$ cat config.mk
export PLATFORM = asap7
export DESIGN_NAME = hazard_control
export DESIGN_NICKNAME = d
export VERILOG_FILES = /design/src/rtl/core_pkg.sv /design/src/rtl/hazard_match.sv /design/src/rtl/hazard_control.sv
export SDC_FILE = /design/constraint.sdc
export NUM_CORES = 1
export LEC_CHECK = 0
export BUFFER_PORTS_ARGS = -buffer_cell BUFx4_ASAP7_75t_R
export CORE_AREA = 1.5 1.5 7.5 7.7
export CORNER = TC
export CTS_CLUSTER_DIAMETER = 40
export DETAILED_ROUTE_END_ITERATION = 6
export DIE_AREA = 0 0 9 9.2
export PLACE_DENSITY = 0.89
export SETUP_SLACK_MARGIN = 20.0
export SYNTH_ARGS = -nofsm -noshare
export SYNTH_HDL_FRONTEND = slang
export SYNTH_SLANG_ARGS = --single-unit
$ cat constraint.sdc
# times in ps, capacitances in fF
create_clock -name aclk -period 348 [get_ports aclk]
set_input_delay 34.8 -clock aclk [delete_from_list [all_inputs] [get_ports aclk]]
set_output_delay 34.8 -clock aclk [all_outputs]
set_load 1 [all_outputs]
$ cat src/rtl/core_pkg.sv
// rtl/core_pkg.sv - shared types for the decode hazard/forwarding controller
//
// Purpose : register address type, forward-select encoding, scoreboard entry
//           and the slot-to-select mapping used by hazard_match.
// Contents: SB_DEPTH, addr_t, rs_t, sb_entry_t, slot_sel().
package core;

  // Slots tracked ahead of decode: execute, memory, writeback.
  localparam int SB_DEPTH = 3;

  typedef logic [4:0] addr_t;

  // REG is the register-file read path (no forwarding).
  typedef enum logic [1:0] {
    REG = 2'd0,
    ALU = 2'd1,
    EXE = 2'd2,
    MEM = 2'd3
  } rs_t;

  typedef struct packed {
    logic  vld;
    addr_t rd;
    logic  ld;
  } sb_entry_t;

  // Index 0 is slot1 (execute), which forwards alu_data; deeper slots follow.
  function automatic rs_t slot_sel(input int k);
    case (k)
      0:       return ALU;
      1:       return EXE;
      default: return MEM;
    endcase
  endfunction

endpackage

$ cat src/rtl/hazard_match.sv
// rtl/hazard_match.sv - per-source-register forward select and load-use hazard
//
// Purpose : finds the nearest scoreboard slot writing the source register and
//           turns it into a forward select, or a hazard when that slot is a
//           load whose data is not yet available.
// Ports   : slots_i  scoreboard, index 0 = slot1 (nearest)
//           rs_i     source register address
//           uses_i   instruction actually reads rs_i
//           sel_o    forward select (REG when no match or on hazard)
//           hazard_o winning slot is a load younger than LOAD_FWD_SLOT
module hazard_match
  import core::*;
#(
  parameter int LOAD_FWD_SLOT = 3
) (
  input  sb_entry_t [SB_DEPTH-1:0] slots_i,
  input  addr_t                    rs_i,
  input  logic                     uses_i,
  output rs_t                      sel_o,
  output logic                     hazard_o
);

  // Walk from the farthest slot to the nearest so the nearest match overrides.
  always_comb begin
    sel_o    = REG;
    hazard_o = 1'b0;
    for (int k = SB_DEPTH - 1; k >= 0; k--) begin
      if (uses_i && (rs_i != '0) && slots_i[k].vld && (slots_i[k].rd == rs_i)) begin
        if (slots_i[k].ld && ((k + 1) < LOAD_FWD_SLOT)) begin
          sel_o    = REG;
          hazard_o = 1'b1;
        end else begin
          sel_o    = slot_sel(k);
          hazard_o = 1'b0;
        end
      end
    end
  end

endmodule

$ cat src/rtl/hazard_control.sv
// rtl/hazard_control.sv - decode-stage hazard and forwarding controller
//
// Purpose : 3-slot shift scoreboard of destination registers ahead of decode;
//           drives rs1/rs2 forward selects and stalls decode on load-use.
// Ports   : aclk, aresetn (sync, active low), pipe_ready (scoreboard advance),
//           id_* decoded instruction fields, flush (kill decode),
//           rs1_sel/rs2_sel forward selects, stall (hold decode, bubble out).
// Option  : HAZARD_STATS_EN adds stall_cycles and fwd_events counters.
module hazard_control
  import core::*;
#(
  parameter int LOAD_FWD_SLOT = 3,
  parameter int CNT_W         = 32
) (
  input  logic             aclk,
  input  logic             aresetn,
  input  logic             pipe_ready,
  input  logic             id_valid,
  input  addr_t            id_rs1,
  input  addr_t            id_rs2,
  input  addr_t            id_rd,
  input  logic             id_uses_rs1,
  input  logic             id_uses_rs2,
  input  logic             id_writes_rd,
  input  logic             id_is_load,
  input  logic             flush,
  output rs_t              rs1_sel,
  output rs_t              rs2_sel,
  output logic             stall
`ifdef HAZARD_STATS_EN
  ,
  output logic [CNT_W-1:0] stall_cycles,
  output logic [CNT_W-1:0] fwd_events
`endif
);

  sb_entry_t [SB_DEPTH-1:0] sb_q, sb_d;
  logic                     hz_rs1, hz_rs2;

  hazard_match #(.LOAD_FWD_SLOT(LOAD_FWD_SLOT)) u_match_rs1 (
    .slots_i (sb_q),
    .rs_i    (id_rs1),
    .uses_i  (id_uses_rs1),
    .sel_o   (rs1_sel),
    .hazard_o(hz_rs1)
  );

  hazard_match #(.LOAD_FWD_SLOT(LOAD_FWD_SLOT)) u_match_rs2 (
    .slots_i (sb_q),
    .rs_i    (id_rs2),
    .uses_i  (id_uses_rs2),
    .sel_o   (rs2_sel),
    .hazard_o(hz_rs2)
  );

  // A flush kills the decode instruction, so it never waits on a hazard.
  assign stall = id_valid & ~flush & (hz_rs1 | hz_rs2);

  // Stalled or flushed decode enters slot1 as a bubble; x0 writes never track.
  always_comb begin
    sb_d = sb_q;
    if (pipe_ready) begin
      for (int k = SB_DEPTH - 1; k >= 1; k--) begin
        sb_d[k] = sb_q[k-1];
      end
      sb_d[0].vld = id_valid & ~stall & ~flush & id_writes_rd & (id_rd != '0);
      sb_d[0].rd  = id_rd;
      sb_d[0].ld  = id_is_load;
    end
  end

  always_ff @(posedge aclk) begin
    if (!aresetn) begin
      sb_q <= '0;
    end else begin
      sb_q <= sb_d;
    end
  end

`ifdef HAZARD_STATS_EN
  logic [CNT_W-1:0] stall_cycles_q, stall_cycles_d;
  logic [CNT_W-1:0] fwd_events_q, fwd_events_d;

  always_comb begin
    stall_cycles_d = stall_cycles_q;
    fwd_events_d   = fwd_events_q;
    if (stall && pipe_ready) begin
      stall_cycles_d = stall_cycles_q + 1'b1;
    end
    if (id_valid && !stall && pipe_ready && ((rs1_sel != REG) || (rs2_sel != REG))) begin
      fwd_events_d = fwd_events_q + 1'b1;
    end
  end

  always_ff @(posedge aclk) begin
    if (!aresetn) begin
      stall_cycles_q <= '0;
      fwd_events_q   <= '0;
    end else begin
      stall_cycles_q <= stall_cycles_d;
      fwd_events_q   <= fwd_events_d;
    end
  end

  assign stall_cycles = stall_cycles_q;
  assign fwd_events   = fwd_events_q;
`endif

endmodule

==> results.yml <==
logic_synthesis:
  synthCells: 144
  yosysSeqAreaShare_pct: 30.49
  synth_fp_nets: 168
  yosysWarnings: 1
  syn-mean-instance-area_sq_um: 0.1328
  synth.distinct_cells: 22
  ys_seq_elements: 20
  netlist_area_sq_um: 19.13
sta:
  holdWs_ps: 21.40
  finClkSkew_ps: 2.976
  maxSlewViolCount: 0
  fin_ws_ps: -20.61
  fin_crit_ps: 368.6
  worst_pin_slew_ps: 201.6
  maxSlewHeadroom_pct: 37.00
  rsz0062_at_grt: "true"
  setup_viol: 5
  hold_viol: 0
  fmax_mhz: 2713
  period_share_pct: 105.9
global_routing:
  grt_usage_pct: 6.381
  grt_start_max_net_pins: 26
  overflow: 0
  grt_pass1_wl_um: 680
  grt_pass1_vias: 1439
cts:
  tritoncts: "done"
  clk_latency_ps: 47
  clk_pin_slew_ps: 35
  h-tree-depth: 1
  cts_root_buffer: "BUFx2"
  numCtsBuffers: 3
  clkSinkCount: 20
  cts-hold-fix-buffers: 0
  clk_path_buf_depth: 2
final_layout:
  reg.largest.list: "sb_q: 20 flops"
  final_nets: 209
  fillCellCount: 178
  multi_input_area_sq_um: 12.50
  top_register: "sb_q"
  diodes: 0
  layout_commonest_cell: "BUFx4"
  regArea_sq_um: 5.890
  final_cell_mix: "23 x BUFx4, 21 x NAND2x1, 19 x OA211x2"
  areaGrowthSynthToFinish_pct: 30.03
  final_cells: 228
  largest_reg_flops: 20
  drive_above_1_share_pct: 51.63
floorplan:
  die_h_um: 9.200
  start_util_pct: 54.21
  pin_count: 29
  core_region_area_sq_um: 35.28
  dieWidth_um: 9
  row_count: 22
  die_area_sq_um: 82.80
placed_design:
  hpwl_um: 325.5
  dp_slack_ps: 27.18
  portBuffers: 28
  place_inst: 210
  gp_congestion: 0.4971
min_path:
  holdPathStages: 2
  hp-start: "id_is_load"
  hold_end: "sb_q[0]$_SDFFE_PN0P_"
  hold_class: "in -> reg"
drt:
  postRouteAntennaNets: 0
  post_drt_wl_per_cell_um: 1.886
  vias: 1507
  viasPerCell: 6.610
  first_iter_violations: 47
  drcViolationCount: 0
  drt-total-wl_um: 430
  drtPass1Iterations: 3
worst_setup_path:
  rr_worst_depth: 6
  rrSetupSlack_ps: 55
  start_kind: "flip-flop"
  arrival_ps: 334
  r2r-end: "sb_q[6]$_SDFFE_PN0P_"
  crit_type: "reg -> out"
  endpoint_kind: "output port"
  r2r_start: "sb_q[2]$_SDFFE_PN0P_"
  path_max_fanout: 5
  crit_required_ps: 313
pwr:
  leakage_nw: 21.88
  ir_drop_mv: 2.212
  power_per_cell_area_nw_per_um2: 6377
run_status:
  outcome: "finished with violations"
  violations: "negative setup slack"
run:
  max-cap-violations: 0
## critical path: stages (launching register included)
cell and delay (ps):
DFFHQNx2 78, XNOR2x1 28, OR5x1 48, OR4x1 54, AOI22x1 21, OA21x2 27
NOR2x1 12, BUFx4f 19
## synth_stat cells (all sizes together)
master | n | area, sq um
AND3 | 1 | 0.08748
AND5 | 2 | 0.2333
AND4 | 3 | 0.3062
OR4 | 5 | 0.5103
DFFHQN | 20 | 5.832
INV | 13 | 0.5686
XOR2 | 10 | 1.604
BUF | 7 | 0.5832
OA21 | 1 | 0.1021
AOI22 | 1 | 0.1458
AO22 | 2 | 0.2624
OA211 | 19 | 2.216
NOR2 | 8 | 0.6998
NAND2 | 21 | 1.837
OAI22 | 1 | 0.1458
AO32 | 1 | 0.1166
AO21 | 6 | 0.5249
AND2 | 2 | 0.1750
OR5 | 6 | 0.6998
XNOR2 | 15 | 2.479
## what timing repair did
action,4_1_cts,5_1_grt
endpoints found under the setup margin,5,5
pin swaps,18,14
setup buffers,9,5
gates resized for setup,12,1
## kinds of logic after synthesis
family / count (synthesis) / share of synthesized area [%]
flops: 20 / 30.49
compound gates: 31 / 18.37
simple gates: 48 / 23.78
buf+inv: 20 / 6.021
xor+xnor: 25 / 21.34
## worst max path at each step
stage | startpoint | endpoint
3_5_place_dp | sb_q[2]$_SDFFE_PN0P_ | stall
3_3_place_gp | sb_q[2]$_SDFFE_PN0P_ | stall
2_1_floorplan | sb_q[2]$_SDFFE_PN0P_ | stall
4_1_cts | sb_q[2]$_SDFFE_PN0P_ | stall
5_1_grt | sb_q[2]$_SDFFE_PN0P_ | stall
6_report | sb_q[2]$_SDFFE_PN0P_ | stall
## power by group
| part | internal (mW) | switching [mW] | leakage [nW] |
|---|---|---|---|
| Clock | 0.0141 | 0.0209 | 0.341 |
| Sequential | 0.0723 | 0.00527 | 4.73 |
| Combinational | 0.0284 | 0.0176 | 16.8 |
| Total | 0.115 | 0.0437 | 21.9 |
## stage by stage
| step | TNS, ps | utilization (%) | total power, mW | instance area (sq um) |
|---|---|---|---|---|
| 4_1_cts | -33.87 | 69.21 | 0.1571 | 24.42 |
| 3_3_place_gp | 0 | 64.55 | 0.1202 | 22.77 |
| 6_report | -48.81 | 70.50 | 0.1586 | 24.87 |
| 3_5_place_dp | 0 | 64.55 | 0.1212 | 22.77 |
| 5_1_grt | -89.51 | 70.50 | 0.1625 | 24.87 |
| 2_1_floorplan | 0 | - | 0.1091 | 19.13 |
## layout make-up
type / instances / area share [%]
Clock buffer: 4 / 1.348
Inverter: 13 / 2.286
Multi-Input combinational cell: 104 / 50.23
Sequential cell: 20 / 23.68
Tap cell: 44 / 5.158
Timing Repair Buffer: 43 / 17.29
## routing by layer
metal	routed length [um]	GRT usage [%]	vias to the layer above
M3	210	12.65	125
M5	8	1.502	0
M6	0	0	0
M7	0	0	-
M4	54	2.077	8
M2	156	14.71	794
M1	-	-	580
Note: power is estimated with default switching activity, not from simulation.
